**config.mk**
```make
export PLATFORM = ihp-sg13g2
export DESIGN_NAME = id_ex_stage
export DESIGN_NICKNAME = d
export VERILOG_FILES = /design/src/rtl/id_ex_stage.sv
export SDC_FILE = /design/constraint.sdc
export NUM_CORES = 1
export LEC_CHECK = 0
export BUFFER_PORTS_ARGS = -buffer_cell sg13g2_buf_2
export CORE_UTILIZATION = 52
export DETAILED_ROUTE_END_ITERATION = 10
export GPL_TIMING_DRIVEN = 0
export MAX_ROUTING_LAYER = Metal4
export PLACE_DENSITY = 0.82
export SYNTH_ARGS = -nofsm -noshare
export SYNTH_HDL_FRONTEND = slang
export SYNTH_SLANG_ARGS = --single-unit
export TNS_END_PERCENT = 100
```
**constraint.sdc**
```tcl
create_clock -name i_clk -period 4.7 [get_ports i_clk]
set_input_delay 1.41 -clock i_clk [delete_from_list [all_inputs] [get_ports i_clk]]
set_output_delay 1.41 -clock i_clk [all_outputs]
set_load 0.01 [all_outputs]
```
**src/rtl/id_ex_stage.sv**
```systemverilog
// id_ex_stage: one-entry decode/execute pipeline register.
// Holds one decoded instruction and drives the ALU operands and opcode
// directly from it. M-extension ops occupy the stage for a fixed
// number of cycles before they are presented. Source operands are
// forwarded from EX/MEM and MEM/WB, and stored operands are refreshed
// while the instruction waits, so a producer retiring during a stall is
// not lost.
`timescale 1ns/1ps
module id_ex_stage #(
  parameter int MDIV_CYCLES = 3
) (
  input  logic        i_clk,
  input  logic        i_rst,
  // decode-side handshake and instruction fields
  input  logic        i_in_valid,
  output logic        o_in_ready,
  input  logic [31:0] i_in_pc,
  input  logic [31:0] i_in_rs1_data,
  input  logic [31:0] i_in_rs2_data,
  input  logic [31:0] i_in_imm,
  input  logic [4:0]  i_in_rs1_addr,
  input  logic [4:0]  i_in_rs2_addr,
  input  logic [4:0]  i_in_rd_addr,
  input  logic [4:0]  i_in_alu_op,
  input  logic        i_in_use_imm,
  input  logic        i_in_use_pc,
  input  logic        i_in_reg_write,
  input  logic        i_flush,
  // forwarding sources
  input  logic [4:0]  i_exmem_rd_addr,
  input  logic [4:0]  i_memwb_rd_addr,
  input  logic        i_exmem_reg_write,
  input  logic        i_memwb_reg_write,
  input  logic [31:0] i_exmem_result,
  input  logic [31:0] i_memwb_result,
  // execute-side handshake and operand drive
  input  logic        i_out_ready,
  output logic        o_out_valid,
  output logic [31:0] o_data1,
  output logic [31:0] o_data2,
  output logic [4:0]  o_opcode,
  output logic [31:0] o_out_pc,
  output logic [31:0] o_out_rs2_data,
  output logic [4:0]  o_out_rd_addr,
  output logic        o_out_reg_write
);

  localparam int CW = $clog2(MDIV_CYCLES + 1);
  localparam logic [CW-1:0] LP_CNT_ONE  = CW'(1);
  localparam logic [CW-1:0] LP_CNT_LAST = CW'(MDIV_CYCLES - 1);

  typedef enum logic [1:0] {
    ST_EMPTY = 2'b00,
    ST_WAIT  = 2'b01,
    ST_FULL  = 2'b10
  } state_t;

  state_t          r_state;
  state_t          w_state_nxt;
  state_t          w_load_state;
  logic [CW-1:0]   r_cnt;
  logic [CW-1:0]   w_cnt_nxt;
  logic [CW-1:0]   w_load_cnt;

  logic [31:0] r_pc;
  logic [31:0] r_rs1_data;
  logic [31:0] r_rs2_data;
  logic [31:0] r_imm;
  logic [4:0]  r_rs1_addr;
  logic [4:0]  r_rs2_addr;
  logic [4:0]  r_rd_addr;
  logic [4:0]  r_alu_op;
  logic        r_use_imm;
  logic        r_use_pc;
  logic        r_reg_write;

  logic        w_capture;
  logic        w_active;
  logic [31:0] w_fwd_rs1;
  logic [31:0] w_fwd_rs2;

  // Newest producer wins: EX/MEM over MEM/WB; register x0 is never forwarded.
  function automatic logic [31:0] fwd_sel(
    input logic [4:0]  rs,
    input logic [31:0] stored,
    input logic        ex_we,
    input logic [4:0]  ex_rd,
    input logic [31:0] ex_res,
    input logic        wb_we,
    input logic [4:0]  wb_rd,
    input logic [31:0] wb_res
  );
    logic [31:0] v;
    if (rs == 5'd0) begin
      v = stored;
    end else if (ex_we && (ex_rd == rs)) begin
      v = ex_res;
    end else if (wb_we && (wb_rd == rs)) begin
      v = wb_res;
    end else begin
      v = stored;
    end
    return v;
  endfunction

  // Handshake, capture qualification and forwarded operand values.
  always_comb begin
    w_active   = (r_state == ST_WAIT) || (r_state == ST_FULL);
    o_in_ready = i_flush || (r_state == ST_EMPTY) ||
                 ((r_state == ST_FULL) && i_out_ready);
    w_capture  = i_in_valid && o_in_ready && !i_flush;
    w_fwd_rs1  = fwd_sel(r_rs1_addr, r_rs1_data,
                         i_exmem_reg_write, i_exmem_rd_addr, i_exmem_result,
                         i_memwb_reg_write, i_memwb_rd_addr, i_memwb_result);
    w_fwd_rs2  = fwd_sel(r_rs2_addr, r_rs2_data,
                         i_exmem_reg_write, i_exmem_rd_addr, i_exmem_result,
                         i_memwb_reg_write, i_memwb_rd_addr, i_memwb_result);
    if (i_in_alu_op[4]) begin
      w_load_state = ST_WAIT;
      w_load_cnt   = LP_CNT_ONE;
    end else begin
      w_load_state = ST_FULL;
      w_load_cnt   = '0;
    end
  end

  // Next-state and occupancy counter; flush overrides capture and completion.
  always_comb begin
    w_state_nxt = r_state;
    w_cnt_nxt   = r_cnt;
    if (i_flush) begin
      w_state_nxt = ST_EMPTY;
      w_cnt_nxt   = '0;
    end else begin
      case (r_state)
        ST_EMPTY: begin
          if (w_capture) begin
            w_state_nxt = w_load_state;
            w_cnt_nxt   = w_load_cnt;
          end else begin
            w_state_nxt = ST_EMPTY;
            w_cnt_nxt   = '0;
          end
        end
        ST_WAIT: begin
          if (r_cnt == LP_CNT_LAST) begin
            w_state_nxt = ST_FULL;
            w_cnt_nxt   = '0;
          end else begin
            w_state_nxt = ST_WAIT;
            w_cnt_nxt   = r_cnt + LP_CNT_ONE;
          end
        end
        ST_FULL: begin
          if (i_out_ready && w_capture) begin
            w_state_nxt = w_load_state;
            w_cnt_nxt   = w_load_cnt;
          end else if (i_out_ready) begin
            w_state_nxt = ST_EMPTY;
            w_cnt_nxt   = '0;
          end else begin
            w_state_nxt = ST_FULL;
            w_cnt_nxt   = '0;
          end
        end
        default: begin
          w_state_nxt = ST_EMPTY;
          w_cnt_nxt   = '0;
        end
      endcase
    end
  end

  // State and counter registers.
  always_ff @(posedge i_clk or posedge i_rst) begin
    if (i_rst) begin
      r_state <= ST_EMPTY;
      r_cnt   <= '0;
    end else begin
      r_state <= w_state_nxt;
      r_cnt   <= w_cnt_nxt;
    end
  end

  // Instruction fields: load on capture, refresh operands while held.
  always_ff @(posedge i_clk or posedge i_rst) begin
    if (i_rst) begin
      r_pc        <= 32'd0;
      r_rs1_data  <= 32'd0;
      r_rs2_data  <= 32'd0;
      r_imm       <= 32'd0;
      r_rs1_addr  <= 5'd0;
      r_rs2_addr  <= 5'd0;
      r_rd_addr   <= 5'd0;
      r_alu_op    <= 5'd0;
      r_use_imm   <= 1'b0;
      r_use_pc    <= 1'b0;
      r_reg_write <= 1'b0;
    end else if (i_flush) begin
      r_reg_write <= 1'b0;
    end else if (w_capture) begin
      r_pc        <= i_in_pc;
      r_rs1_data  <= i_in_rs1_data;
      r_rs2_data  <= i_in_rs2_data;
      r_imm       <= i_in_imm;
      r_rs1_addr  <= i_in_rs1_addr;
      r_rs2_addr  <= i_in_rs2_addr;
      r_rd_addr   <= i_in_rd_addr;
      r_alu_op    <= i_in_alu_op;
      r_use_imm   <= i_in_use_imm;
      r_use_pc    <= i_in_use_pc;
      r_reg_write <= i_in_reg_write;
    end else if (w_active) begin
      r_rs1_data <= w_fwd_rs1;
      r_rs2_data <= w_fwd_rs2;
      if ((r_state == ST_FULL) && i_out_ready) begin
        r_reg_write <= 1'b0;
      end else begin
        r_reg_write <= r_reg_write;
      end
    end else begin
      r_reg_write <= r_reg_write;
    end
  end

  // Output drive: operands and opcode only while an instruction is held.
  always_comb begin
    o_out_valid     = (r_state == ST_FULL);
    o_out_pc        = r_pc;
    o_out_rs2_data  = w_fwd_rs2;
    o_out_rd_addr   = r_rd_addr;
    o_out_reg_write = r_reg_write;
    if (w_active) begin
      o_data1  = r_use_pc  ? r_pc  : w_fwd_rs1;
      o_data2  = r_use_imm ? r_imm : w_fwd_rs2;
      o_opcode = r_alu_op;
    end else begin
      o_data1  = 32'd0;
      o_data2  = 32'd0;
      o_opcode = 5'd0;
    end
  end

endmodule

```
**ihp-sg13g2_excerpts/config.mk**
```make
# Excerpt of ihp-sg13g2/config.mk
# A value set with ?= is a default, which the design's own settings replace.
export DONT_USE_CELLS += \
sg13g2_lgcp_1 \
sg13g2_sighold \
sg13g2_slgcp_1 \
sg13g2_dfrbp_2
export IO_PLACER_V ?= Metal2
export IO_PLACER_H ?= Metal3
export MIN_ROUTING_LAYER    ?= Metal2
export MAX_ROUTING_LAYER    ?= Metal5
```
**ihp-sg13g2_excerpts/tech.lef**
```lef
# Excerpt of ihp-sg13g2/lef/sg13g2_tech.lef
LAYER Metal1
  TYPE ROUTING ;
  DIRECTION HORIZONTAL ;
  PITCH 0.42 ;
  WIDTH 0.16 ;
END Metal1
LAYER Metal2
  TYPE ROUTING ;
  DIRECTION VERTICAL ;
  PITCH 0.48 ;
  WIDTH 0.20 ;
END Metal2
LAYER Metal3
  TYPE ROUTING ;
  DIRECTION HORIZONTAL ;
  PITCH 0.42 ;
  WIDTH 0.20 ;
END Metal3
LAYER Metal4
  TYPE ROUTING ;
  DIRECTION VERTICAL ;
  PITCH 0.48 ;
  WIDTH 0.20 ;
END Metal4
LAYER Metal5
  TYPE ROUTING ;
  DIRECTION HORIZONTAL ;
  PITCH 0.42 ;
  WIDTH 0.20 ;
END Metal5
# Excerpt of ihp-sg13g2/lef/sg13g2_stdcell.lef
SITE CoreSite
  CLASS CORE ;
  SIZE 0.48 BY 3.78 ;
END CoreSite
```
**ihp-sg13g2_excerpts/setRC.tcl**
```tcl
# Excerpt of ihp-sg13g2/setRC.tcl
# kohm/um and pF/um, for estimates until the routed wires are extracted.
set_layer_rc -layer Metal2 -resistance 2.53519E-03 -capacitance 1.69121E-04
set_layer_rc -layer Metal3 -resistance 1.54329E-03 -capacitance 1.82832E-04
set_layer_rc -layer Metal4 -resistance 6.31424E-04 -capacitance 1.66454E-04
set_layer_rc -layer Metal5 -resistance 6.84051E-04 -capacitance 8.57431E-05
set_wire_rc -signal -resistance 2.07259E-03 -capacitance 1.73072E-04
set_wire_rc -clock -resistance 2.48603E-03 -capacitance 1.44812E-04
```
**ihp-sg13g2_excerpts/cells.lib**
```liberty
/* Parts of the Liberty data used for synthesis and timing (excerpt, values as in the source). It
   holds, for a selection of cell families, the type with the most total area after synthesis of run
   1. It also covers part of the worst setup path after layout of run 1. Delay tables are given for
   some arcs of that path, cut to the rows and columns near its slews and loads. Where several
   tables fit an arc's edges, the slowest sets its delay; tables that set no delay on this path are
   left out. Everything else is left out. */
/* ihp-sg13g2/lib/sg13g2_stdcell_typ_1p20V_25C.lib */
library (sg13g2_stdcell_typ_1p20V_25C) {
  delay_model : table_lookup;
  capacitive_load_unit (1,pf);
  leakage_power_unit : "1pW";
  time_unit : "1ns";
  voltage_unit : "1V";
  input_threshold_pct_fall : 50;
  input_threshold_pct_rise : 50;
  nom_temperature : 25;
  nom_voltage : 1.2;
  output_threshold_pct_fall : 50;
  output_threshold_pct_rise : 50;
  slew_lower_threshold_pct_fall : 20;
  slew_lower_threshold_pct_rise : 20;
  slew_upper_threshold_pct_fall : 80;
  slew_upper_threshold_pct_rise : 80;
  operating_conditions (sg13g2_stdcell_typ_1p20V_25C) {
    process : 1;
    temperature : 25;
    voltage : 1.2;
  }
  lu_table_template (TIMING_DELAY_7x7ds1) {
    variable_1 : input_net_transition;
    variable_2 : total_output_net_capacitance;
  }
  cell (sg13g2_a221oi_1) {
    area : 14.5152;
    pin (Y) {
      direction : "output";
      function : "!((A1*A2)+(B1*B2)+C1)";
      timing () {
        related_pin : "B2";
        timing_sense : negative_unate;
        timing_type : combinational;
        when : "(A1 * !A2 * B1 * !C1)";
        cell_fall (TIMING_DELAY_7x7ds1) {
          index_1 ("0.0966, 0.174, 0.3294");
          index_2 ("0.001, 0.0234");
          values ( \
            "0.0800068, 0.18212", \
            "0.100425, 0.214726", \
            "0.129374, 0.268733" \
          );
        }
      }
    }
    pin (A1) {
      direction : "input";
      capacitance : 0.00296655;
      rise_capacitance : 0.00294125;
      fall_capacitance : 0.00299185;
    }
    pin (A2) {
      direction : "input";
      capacitance : 0.00300247;
      rise_capacitance : 0.00305076;
      fall_capacitance : 0.00295419;
    }
    pin (B1) {
      direction : "input";
      capacitance : 0.00292453;
      rise_capacitance : 0.00291621;
      fall_capacitance : 0.00293285;
    }
    pin (B2) {
      direction : "input";
      capacitance : 0.00302059;
      rise_capacitance : 0.00308525;
      fall_capacitance : 0.00295594;
    }
    pin (C1) {
      direction : "input";
      capacitance : 0.0028559;
      rise_capacitance : 0.00293337;
      fall_capacitance : 0.00277843;
    }
  }
  cell (sg13g2_buf_4) {
    area : 14.5152;
    pin (X) {
      direction : "output";
      function : "A";
      timing () {
        related_pin : "A";
        timing_sense : positive_unate;
        timing_type : combinational;
        cell_fall (TIMING_DELAY_7x7ds1) {
          index_1 ("0.0186, 0.0966");
          index_2 ("0.001, 0.0936");
          values ( \
            "0.0624446, 0.126646", \
            "0.0998451, 0.165055" \
          );
        }
      }
    }
    pin (A) {
      direction : "input";
      capacitance : 0.00370215;
      rise_capacitance : 0.0038592;
      fall_capacitance : 0.00354511;
    }
  }
  cell (sg13g2_dfrbpq_1) {
    area : 48.9888;
    cell_leakage_power : 510.516;
    pin (Q) {
      direction : "output";
      function : "IQ";
    }
    pin (CLK) {
      direction : "input";
      capacitance : 0.00276968;
      rise_capacitance : 0.00296935;
      fall_capacitance : 0.00253673;
    }
    pin (D) {
      direction : "input";
      capacitance : 0.00141962;
      rise_capacitance : 0.00140953;
      fall_capacitance : 0.00142972;
    }
    pin (RESET_B) {
      direction : "input";
      capacitance : 0.00508666;
      rise_capacitance : 0.00509659;
      fall_capacitance : 0.00507838;
    }
    ff (IQ,IQN) {
      clear : "RESET_B'";
      clocked_on : "CLK";
      next_state : "D";
    }
  }
  cell (sg13g2_mux2_1) {
    area : 18.144;
    cell_leakage_power : 246.339;
    pin (X) {
      direction : "output";
      function : "(!S*A0)+(S*A1)";
    }
    pin (A0) {
      direction : "input";
      capacitance : 0.00278055;
      rise_capacitance : 0.00282301;
      fall_capacitance : 0.00273808;
    }
    pin (A1) {
      direction : "input";
      capacitance : 0.00288461;
      rise_capacitance : 0.0029269;
      fall_capacitance : 0.00284232;
    }
    pin (S) {
      direction : "input";
      capacitance : 0.00505031;
      rise_capacitance : 0.00509659;
      fall_capacitance : 0.00500403;
    }
  }
  cell (sg13g2_nand2_1) {
    area : 7.2576;
    cell_leakage_power : 81.2456;
    pin (Y) {
      direction : "output";
      function : "!(A*B)";
      timing () {
        related_pin : "B";
        timing_sense : negative_unate;
        timing_type : combinational;
        cell_fall (TIMING_DELAY_7x7ds1) {
          index_1 ("0.0186, 0.0966, 0.174, 0.3294");
          index_2 ("0.001, 0.0234");
          values ( \
            "0.0350609, 0.128175", \
            "0.0596944, 0.16506", \
            "0.0739712, 0.196359", \
            "0.0923331, 0.247586" \
          );
        }
      }
    }
    pin (A) {
      direction : "input";
      capacitance : 0.00288593;
      rise_capacitance : 0.00292764;
      fall_capacitance : 0.00284422;
    }
    pin (B) {
      direction : "input";
      capacitance : 0.00297812;
      rise_capacitance : 0.00309603;
      fall_capacitance : 0.0028602;
    }
  }
  cell (sg13g2_nor2_2) {
    area : 10.8864;
    pin (Y) {
      direction : "output";
      function : "!(A+B)";
      timing () {
        related_pin : "B";
        timing_sense : negative_unate;
        timing_type : combinational;
        cell_rise (TIMING_DELAY_7x7ds1) {
          index_1 ("0.0966, 0.174");
          index_2 ("0.001, 0.0234, 0.039");
          values ( \
            "0.0515849, 0.133242, 0.179925", \
            "0.062146, 0.161613, 0.212425" \
          );
        }
      }
    }
    pin (A) {
      direction : "input";
      capacitance : 0.00580332;
      rise_capacitance : 0.0057576;
      fall_capacitance : 0.00584904;
    }
    pin (B) {
      direction : "input";
      capacitance : 0.00560432;
      rise_capacitance : 0.00575112;
      fall_capacitance : 0.00545751;
    }
  }
  cell (sg13g2_o21ai_1) {
    area : 9.072;
    cell_leakage_power : 126.64;
    pin (Y) {
      direction : "output";
      function : "!((A1+A2)*B1)";
      timing () {
        related_pin : "A2";
        timing_sense : negative_unate;
        timing_type : combinational;
        cell_rise (TIMING_DELAY_7x7ds1) {
          index_1 ("0.0186, 0.0966, 0.174");
          index_2 ("0.001, 0.0234");
          values ( \
            "0.0584838, 0.216364", \
            "0.0878974, 0.251992", \
            "0.108542, 0.286795" \
          );
        }
      }
    }
    pin (A1) {
      direction : "input";
      capacitance : 0.00337155;
      rise_capacitance : 0.00346418;
      fall_capacitance : 0.00327892;
    }
    pin (A2) {
      direction : "input";
      capacitance : 0.0033406;
      rise_capacitance : 0.00352754;
      fall_capacitance : 0.00315366;
    }
    pin (B1) {
      direction : "input";
      capacitance : 0.00320963;
      rise_capacitance : 0.00329962;
      fall_capacitance : 0.00311964;
    }
  }
  cell (sg13g2_or4_1) {
    area : 14.5152;
    pin (X) {
      direction : "output";
      function : "(A+B+C+D)";
      timing () {
        related_pin : "A";
        timing_sense : positive_unate;
        timing_type : combinational;
        cell_fall (TIMING_DELAY_7x7ds1) {
          index_1 ("0.0186, 0.0966");
          index_2 ("0.001, 0.0234");
          values ( \
            "0.186325, 0.273292", \
            "0.21251, 0.299456" \
          );
        }
      }
    }
    pin (A) {
      direction : "input";
      capacitance : 0.00258785;
      rise_capacitance : 0.00260102;
      fall_capacitance : 0.00257468;
    }
    pin (B) {
      direction : "input";
      capacitance : 0.00249715;
      rise_capacitance : 0.00253225;
      fall_capacitance : 0.00246206;
    }
    pin (C) {
      direction : "input";
      capacitance : 0.00246439;
      rise_capacitance : 0.00251537;
      fall_capacitance : 0.00241342;
    }
    pin (D) {
      direction : "input";
      capacitance : 0.00238229;
      rise_capacitance : 0.00248657;
      fall_capacitance : 0.00227801;
    }
  }
  cell (sg13g2_xor2_1) {
    area : 14.5152;
    pin (X) {
      direction : "output";
      function : "(A^B)";
      timing () {
        related_pin : "B";
        timing_sense : positive_unate;
        timing_type : combinational;
        when : "!A";
        cell_fall (TIMING_DELAY_7x7ds1) {
          index_1 ("0.0186, 0.0966");
          index_2 ("0.001, 0.0234");
          values ( \
            "0.0809645, 0.141876", \
            "0.112178, 0.174534" \
          );
        }
      }
    }
    pin (A) {
      direction : "input";
      capacitance : 0.00574527;
      rise_capacitance : 0.00581365;
      fall_capacitance : 0.00567688;
    }
    pin (B) {
      direction : "input";
      capacitance : 0.00513561;
      rise_capacitance : 0.00521677;
      fall_capacitance : 0.00505445;
    }
  }
}
```
# --- Use of the excerpt's cells after synthesis of run 1 ---
synth_cell_usage:
  columns: ["cell", "count", "area_um2"]
  rows:
  - ["dfrbpq_1", 155, 7593.3]
  - ["mux2_1", 115, 2086.6]
  - ["o21ai_1", 121, 1097.7]
  - ["nand2_1", 145, 1052.4]
  - ["a221oi_1", 35, 508.0]
  - ["xor2_1", 19, 275.8]
  - ["buf_4", 7, 101.6]
  - ["nor2_2", 3, 32.7]
  - ["or4_1", 1, 14.5]
  - ["other types (22)", 512, 4690.4]
  - ["all cells", 1113, 17452.9]

# --- Worst setup path after layout of run 1, arc by arc ---
# With extracted wires. A load is pins plus wire; the timer also models wire resistance, so a delay can differ from the table's value at that load.
layout_path_start:
  kind: "input to output"
  input_arrival_ns: 1.4100
layout_arcs:
  columns: ["cell", "arc", "edges", "input_wire_delay_ns", "input_slew_ns", "fanout", "output_load_pF", "cell_delay_ns", "out_arrival_ns"]
  rows:
  - ["buf_2", "A->X", "fall->fall", 0.0000, 0.0000, 2, 0.0161, 0.0725, 1.4825]
  - ["xor2_1", "B->X", "fall->fall", 0.0002, 0.0360, 2, 0.0103, 0.1134, 1.5961]
  - ["or4_1", "A->X", "fall->fall", 0.0001, 0.0862, 1, 0.0088, 0.2394, 1.8356]
  - ["buf_4", "A->X", "fall->fall", 0.0001, 0.0588, 2, 0.0101, 0.0880, 1.9237]
  - ["buf_1", "A->X", "fall->fall", 0.0000, 0.0240, 8, 0.0422, 0.1519, 2.0757]
  - ["nor2_2", "B->Y", "fall->rise", 0.0007, 0.1351, 4, 0.0227, 0.1443, 2.2207]
  - ["nand2_1", "B->Y", "rise->fall", 0.0002, 0.1248, 1, 0.0041, 0.0806, 2.3015]
  - ["buf_4", "A->X", "fall->fall", 0.0000, 0.0465, 7, 0.0616, 0.1172, 2.4187]
  - ["buf_8", "A->X", "fall->fall", 0.0015, 0.0614, 3, 0.0157, 0.0886, 2.5089]
  - ["buf_1", "A->X", "fall->fall", 0.0001, 0.0228, 8, 0.0429, 0.1525, 2.6615]
  - ["o21ai_1", "A2->Y", "fall->rise", 0.0009, 0.1375, 2, 0.0162, 0.2152, 2.8776]
  - ["a221oi_1", "B2->Y", "rise->fall", 0.0004, 0.1975, 1, 0.0052, 0.1270, 3.0050]
  - ["buf_2", "A->X", "fall->fall", 0.0000, 0.0904, 1, 0.0144, 0.1127, 3.1177]
layout_path_end:
  arrival_time_ns: 3.1179
  t_required_ns: 3.2900
  slack_ns: 0.1721

==> results of run 1 <==
## registers in the layout (all words and copies together) (netlist names)
name             flops
r_cnt                2
r_use_pc             1
o_out_rd_addr        5
r_rs2_data          32
o_out_pc            32
o_out_reg_write      1
r_use_imm            1
r_imm               32
r_alu_op             5
r_rs1_addr           5
r_state              2
r_rs1_data          32
r_rs2_addr           5
## cell usage after synthesis, types with 13 or more instances
cell type  number
a221oi_1       35
dfrbpq_1      155
a22oi_1        91
xor2_1         19
nor2_1         31
buf_2          35
nand3_1        64
nand4_1        21
nor3_1         27
buf_1          48
o21ai_1       121
inv_1          73
or2_1          13
a21oi_1        54
nand2_1       145
mux2_1        115
## power by group through the flow
stage	registers (uW)	logic, uW	clock network (uW)
4_1_cts	2310	1160	1490
2_1_floorplan	2310	623	0
5_1_grt	2330	1260	1550
6_report	2310	1180	1490
3_5_place_dp	2320	1150	0
3_3_place_gp	2330	1070	0
## worst max-delay path by stage
stage | start | end | slack [ns]
after detailed placement | i_memwb_rd_addr[1] | o_data2[3] | 0.05
after floorplan | i_rst | o_out_pc[0]$_DFFE_PP0P_ | 0.44
after CTS | i_memwb_rd_addr[1] | o_data2[3] | 0.05
after global routing | i_memwb_rd_addr[1] | o_data2[12] | 0.1
final | i_memwb_rd_addr[1] | o_data2[16] | 0.17
after global placement | i_rst | o_out_pc[2]$_DFFE_PP0P_ | -0.70
## metrics by stage
| stage | total power [uW] | utilization [%] | setup TNS, ns | area, um^2 | setup WS, ns |
|---|---|---|---|---|---|
| 2_1_floorplan | 2935 | - | 0 | 17460 | 0.4426 |
| 3_3_place_gp | 3409 | 62.75 | -97.70 | 20820 | -0.6982 |
| 3_5_place_dp | 3470 | 65.25 | 0 | 21650 | 0.05086 |
| 4_1_cts | 4954 | 69.86 | 0 | 23180 | 0.04654 |
| 5_1_grt | 5147 | 69.95 | 0 | 23210 | 0.09661 |
| 6_report | 4977 | 69.95 | 0 | 23210 | 0.1721 |
## layout by cell type (no fill, tap or decap)
cell / n
a221oi_1: 35
nor4_2: 2
nand2b_1: 11
mux2_1: 115
nand2_1: 145
nand3_1: 64
o21ai_1: 121
inv_2: 1
dfrbpq_1: 155
buf_2: 406
nor2_1: 31
nor4_1: 4
buf_16: 16
a22oi_1: 91
a21oi_2: 2
nor2_2: 3
xor2_1: 19
a21oi_1: 54
buf_1: 166
nand3b_1: 7
and2_1: 7
a21o_1: 2
inv_1: 78
nand2b_2: 1
buf_4: 7
nor2b_1: 5
or2_1: 13
or4_1: 1
nor3_1: 27
nand4_1: 21
nor3_2: 2
buf_8: 44
## routing by layer
metal	share of wire, %	GRT usage (%)	vias to the layer above
Metal1	-	-	5185
Metal4	11	2.107	0
Metal2	46	39.41	5137
Metal3	43	24.55	720
Metal5	0	-	-
## timing repair
action                                  in CTS  in global routing
gates resized for setup                      0                  0
setup buffers                                0                  4
endpoints found under the setup margin       0                 19
## kinds of logic (layout without fill, tap and decap cells)
kind of cell,count (synthesis),after routing
XOR/XNOR,19,19
flip-flops,155,155
buffers and inverters,175,718
AND/OR/NAND/NOR,344,344
multiplexers,115,115
AO/OA/AOI/OAI,305,305
## critical path, delay by kind of cell
family | cells | cell delay (ns)
XOR/XNOR | 1 | 0.11
AO/OA/AOI/OAI | 2 | 0.35
AND/OR/NAND/NOR | 3 | 0.46
buffers and inverters | 7 | 0.78
## layout make-up
cell class | count | area, um^2
plain buffers | 101 | 1027
clock buffers | 49 | 1504
clock inverters | 5 | 27.22
fillers | 1561 | 9972
inverters | 74 | 404.6
multi-input cells | 783 | 8432
flip-flops and latches | 155 | 7593
repair buffers | 489 | 4222
==> results.ini, run 1 <==
[outcome]
status = finished, violations left
violations = max-fanout violations

[route]
drt-wirelength-per-cell_um = 35.62
wl_metal2_um = 27140
routed_wl_um = 58990
wl_metal4_um = 6303
drt-initial-drc-count = 972
wl_metal3_um = 25550
ant_nets = 0
vias = 11040
drc = 0
viasPerCell = 6.668
first_pass_iters = 5

[cts]
htreeDepth = 5
cts_tree = built
cts_root_buf = buf_8
cts_hold_buf = 0
clk_latency_ns = 0.37
cts.path.max_buffers = 3
clock_sinks = 155
numCtsBuffers = 49
clk_pin_slew_ns = 0.03

[synth]
synth_area_leaders = dfrbpq_1, mux2_1, o21ai_1
synth_warnings = 1
syn_avg_cell_area_um2 = 15.68
synth_top_area_share_pct = 43.51
syn_nets = 1345
synthSimpleGateAreaFrac_pct = 16.78
netlist_instances = 1113
synth_comb_area_leader = compound AO/OA/AOI/OAI gates
synth-main-ff-cell = dfrbpq_1
syn_area_um2 = 17460
synth_compound_area_share_pct = 17.98
synth.area.mux_share_pct = 11.96
ys_types = 31
synth_xor_area_share_pct = 1.580
synth_top_area_cell = dfrbpq_1
seq_area_frac_synth_pct = 43.51
synth_seq_cells = 155

[die]
die_w_um = 218.2
core_um2 = 33180
dieArea_um2 = 47620
initial_utilization_pct = 52.61
dieHeight_um = 218.2
pin_count = 373
nWellTaps = 0
num_rows = 48

[hold_path]
worstHoldStart = r_cnt[1]$_DFF_PP0_
worstHoldPathType = flip-flop to flip-flop
hold_end = r_cnt[1]$_DFF_PP0_
timing.hold.worst_path_depth = 1

[placement]
placedCellCount = 1598
portBuffers = 371
gp_congestion = 0.7328
hpwl_um = 48850

[worst_setup_path]
cp_cell_sequence = buf_2 -> xor2_1 -> or4_1 -> buf_4 -> buf_1 -> nor2_2 -> nand2_1 -> buf_4 -> buf_8 -> buf_1 -> o21ai_1 -> a221oi_1 -> buf_2
critPathMaxFanout = 8
crit_path_start_kind = input port
r2r-start = r_state[1]$_DFF_PP0_
rrSetupSlack_ns = 2.28
max_stage_delay_ns = 0.24
critPathRequiredTime_ns = 3.29
r2r-end = r_rs2_addr[3]$_DFFE_PP0P_
endpoint_kind = primary output
cpMaxStageDelayCell = or4_1
critPathArrivalTime_ns = 3.12
reg2regPathDepth = 14
worstSetupPathType = input port to primary output

[sta]
hold_viol_final = 0
drv_slew = 0
max_clock_freq_ghz = 0.2209
max_slew_margin_pct = 83.65
clock_skew_ns = 0.004374
period_minus_slack_ns = 4.528
final-setup-viol-count = 0
worst_pin_slew_ns = 0.4100
drv_fanout = 1
fin_hold_ws_ns = 0.2628
fin_crit_sh_pct = 96.34
grt_setup_unrepaired = false

[cells_and_area]
drive_gt1_share_pct = 29.23
syn2layout_area_growth_pct = 32.96
fin_cells = 1656
n_antenna_cell = 0
fin_nets = 1885

[pwr]
p_int_uw = 3721
clock_power_share_pct = 29.9
p_sw_share_pct = 25.22
vdd_drop_max_v = 0.004657
leakagePower_uw = 0.8045
power.density_nw_per_um2 = 214.4
p_sw_uw = 1255
power_frac_seq_pct = 46.5
pwr-share-comb_pct = 23.6

[global_route]
antenna_found_initial = 0
grt_first_pass_wirelength_um = 84880
track_usage_pct = 22.24
grt_max_degree = 17
grt_overflow = 0
grt_pass1_vias = 11000

[flow_run]
cap_violations = 0

Note: power is estimated with default switching activity, not from simulation.
==> run 2: changes to the inputs <==
--- a/config.mk
+++ b/config.mk
@@ -11,6 +11,8 @@
 export GPL_TIMING_DRIVEN = 0
 export MAX_ROUTING_LAYER = Metal4
 export PLACE_DENSITY = 0.82
+export RECOVER_POWER = 100
+export SLEW_MARGIN = 20
 export SYNTH_ARGS = -nofsm -noshare
 export SYNTH_HDL_FRONTEND = slang
 export SYNTH_SLANG_ARGS = --single-unit
==> results.ini, run 2 (synthesis gave the netlist of run 1 again) <==
[cts]
cts.path.max_buffers = 3  ; unchanged
clock_sinks = 155  ; unchanged
numCtsBuffers = 49  ; unchanged
clk_latency_ns = 0.37  ; about the same
cts_tree = built  ; unchanged
post_cts_resized = 0  ; unchanged
clk_pin_slew_ns = 0.03  ; about the same
cts_root_buf = buf_8  ; unchanged
htreeDepth = 5  ; unchanged

[flow_run]
cap_violations = 0  ; unchanged

[route]
viasPerCell = 6.704  ; was 6.668
ant_nets = 0  ; unchanged
wl_metal2_um = 26620  ; was 27140 um
first_pass_iters = 5  ; unchanged
drt-initial-drc-count = 869  ; was 972
top_layer = Metal4  ; unchanged
vias = 11100  ; was 11040
wl_metal3_um = 25530  ; was 25550 um
drc = 0  ; unchanged
wl_metal4_um = 6678  ; was 6303 um
drt-wirelength-per-cell_um = 35.52  ; was 35.62 um
routed_wl_um = 58830  ; was 58990 um

[worst_setup_path]
cpMaxStageDelayCell = or4_1  ; unchanged
critPathRequiredTime_ns = 3.29  ; about the same
critPathMaxFanout = 8  ; unchanged
endpoint_kind = primary output  ; unchanged
crit_path_start_kind = input port  ; unchanged
cp_cell_sequence = buf_2 -> xor2_1 -> or4_1 -> buf_4 -> buf_1 -> nor2_2 -> nand2_1 -> buf_4 -> buf_8 -> buf_1 -> o21ai_1 -> a221oi_1 -> buf_1  ; was buf_2 -> xor2_1 -> or4_1 -> buf_4 -> buf_1 -> nor2_2 -> nand2_1 -> buf_4 -> buf_8 -> buf_1 -> o21ai_1 -> a221oi_1 -> buf_2
worstSetupPathType = input port to primary output  ; unchanged
critPathArrivalTime_ns = 3.12  ; about the same
crit_family = buffers and inverters  ; unchanged
worst-path-buf-inv = 7  ; unchanged
max_stage_delay_ns = 0.24  ; about the same
cp_common_cell = buf_1

[placement]
hpwl_um = 48850  ; unchanged
place_area_um2 = 21650  ; unchanged
gp_congestion = 0.7328  ; unchanged
portBuffers = 371  ; unchanged

[sta]
final-setup-viol-count = 0  ; unchanged
period_minus_slack_ns = 4.526  ; was 4.528 ns
max_slew_margin_pct = 84.65  ; was 83.65%
fin_crit_sh_pct = 96.29  ; was 96.34%
hold_viol_final = 0  ; unchanged
drv_fanout = 1  ; unchanged
max_clock_freq_ghz = 0.2210  ; was 0.2209 GHz
clock_skew_ns = 0.005112  ; was 0.004374 ns
drv_slew = 0  ; unchanged
fin_hold_ws_ns = 0.2633  ; was 0.2628 ns
grt_setup_unrepaired = false  ; unchanged
worst_pin_slew_ns = 0.3850  ; was 0.4100 ns

[global_route]
grt_pass1_vias = 11000  ; unchanged
grt_overflow = 0  ; unchanged
track_usage_pct = 22.24  ; unchanged
grt_max_degree = 17  ; unchanged
antenna_found_initial = 0  ; unchanged
grt_first_pass_wirelength_um = 84880  ; unchanged

[pwr]
total_power_uw = 4900  ; was 4977 uW
power.density_nw_per_um2 = 214.9  ; was 214.4 nW/um^2
vdd_drop_max_v = 0.004697  ; was 0.004657 V
leakagePower_uw = 0.8007  ; was 0.8045 uW

[cells_and_area]
fillerInstances = 1665  ; was 1561
fin_nets = 1885  ; unchanged
n_antenna_cell = 0  ; unchanged
fin_area_um2 = 22800  ; was 23210 um^2
syn2layout_area_growth_pct = 30.62  ; was 32.96%
drive_gt1_share_pct = 19.32  ; was 29.23%
final_common_cell = buf_1  ; was buf_2
final_cell_mix = buf_1, buf_2, dfrbpq_1, nand2_1, o21ai_1  ; was buf_2, buf_1, dfrbpq_1, nand2_1, o21ai_1

[die]
pin_count = 373  ; unchanged
nWellTaps = 0  ; unchanged
initial_utilization_pct = 52.61  ; unchanged
dieArea_um2 = 47620  ; unchanged
die_w_um = 218.2  ; unchanged
dieHeight_um = 218.2  ; unchanged
core_um2 = 33180  ; unchanged
num_rows = 48  ; unchanged

[outcome]
violations = max-fanout violations  ; unchanged
status = finished, violations left  ; unchanged

[hold_path]
worstHoldPathType = flip-flop to flip-flop  ; unchanged

[run 2: cell count changes in the layout (fill, tap and decap cells not counted)]
cell      before  now
buf_8         44   39
a21oi_2        2    0
buf_4          7    3
nand2b_2       1    0
nand2b_1      11   12
nor3_1        27   28
nor3_2         2    1
buf_2        406  255
buf_1        166  326
a21oi_1       54   56
[run 2: per-layer routing]
metal,global-route usage [%],up-vias
Metal3,24.55,780
Metal5,-,-
Metal4,2.107,0
Metal2,39.41,5128
Metal1,-,5193
[run 2: per-stage QoR]
| step | utilization, % | cells | setup slack (ns) | setup TNS [ns] |
|---|---|---|---|---|
| floorplan | - | 1113 | 0.4426 | 0 |
| detailed placement | 65.25 | 1598 | 0.05086 | 0 |
| CTS | 69.86 | 1652 | 0.04654 | 0 |
| global placement | 62.75 | 1484 | -0.6982 | -97.70 |
| global route | 68.72 | 1656 | 0.07595 | 0 |
| finish | 68.72 | 1656 | 0.1743 | 0 |
[run 2: report_power, final]
group          internal, uW  switching, uW
clock                  1010            471
sequential             2180            131
combinational           466            639
[run 2: layout make-up]
type	count	area, um^2	area share, %
Multi-Input combinational cell	783	8408	36.87
Buffer	101	887.2	3.891
Clock buffer	49	1504	6.597
Clock inverter	5	27.22	0.1194
Inverter	74	404.6	1.774
Sequential cell	155	7593	33.30
Timing Repair Buffer	489	3977	17.44
[run 2: worst paths after layout]
check                      slack [ns]                 start                         end  cells past startpoint
setup / recovery                 0.17    i_memwb_rd_addr[1]                 o_data2[16]                     13
hold / removal                   0.26    r_cnt[1]$_DFF_PP0_          r_cnt[1]$_DFF_PP0_                      1
setup reg to reg                 2.19  r_state[0]$_DFF_PP0_   r_rs2_addr[3]$_DFFE_PP0P_                     13
hold reg to reg                  0.26    r_cnt[1]$_DFF_PP0_          r_cnt[1]$_DFF_PP0_                      1
max in group asynchronous        2.46                 i_rst  r_rs2_data[24]$_DFFE_PP0P_                      6
min in group asynchronous        1.53                 i_rst   r_rs2_data[6]$_DFFE_PP0P_                      3
[run 2: what timing repair did]
action,CTS,global route
setup buffers,0,4
setup endpoints to repair,0,19
hold endpoints to repair,0,0
hold buffers,0,0
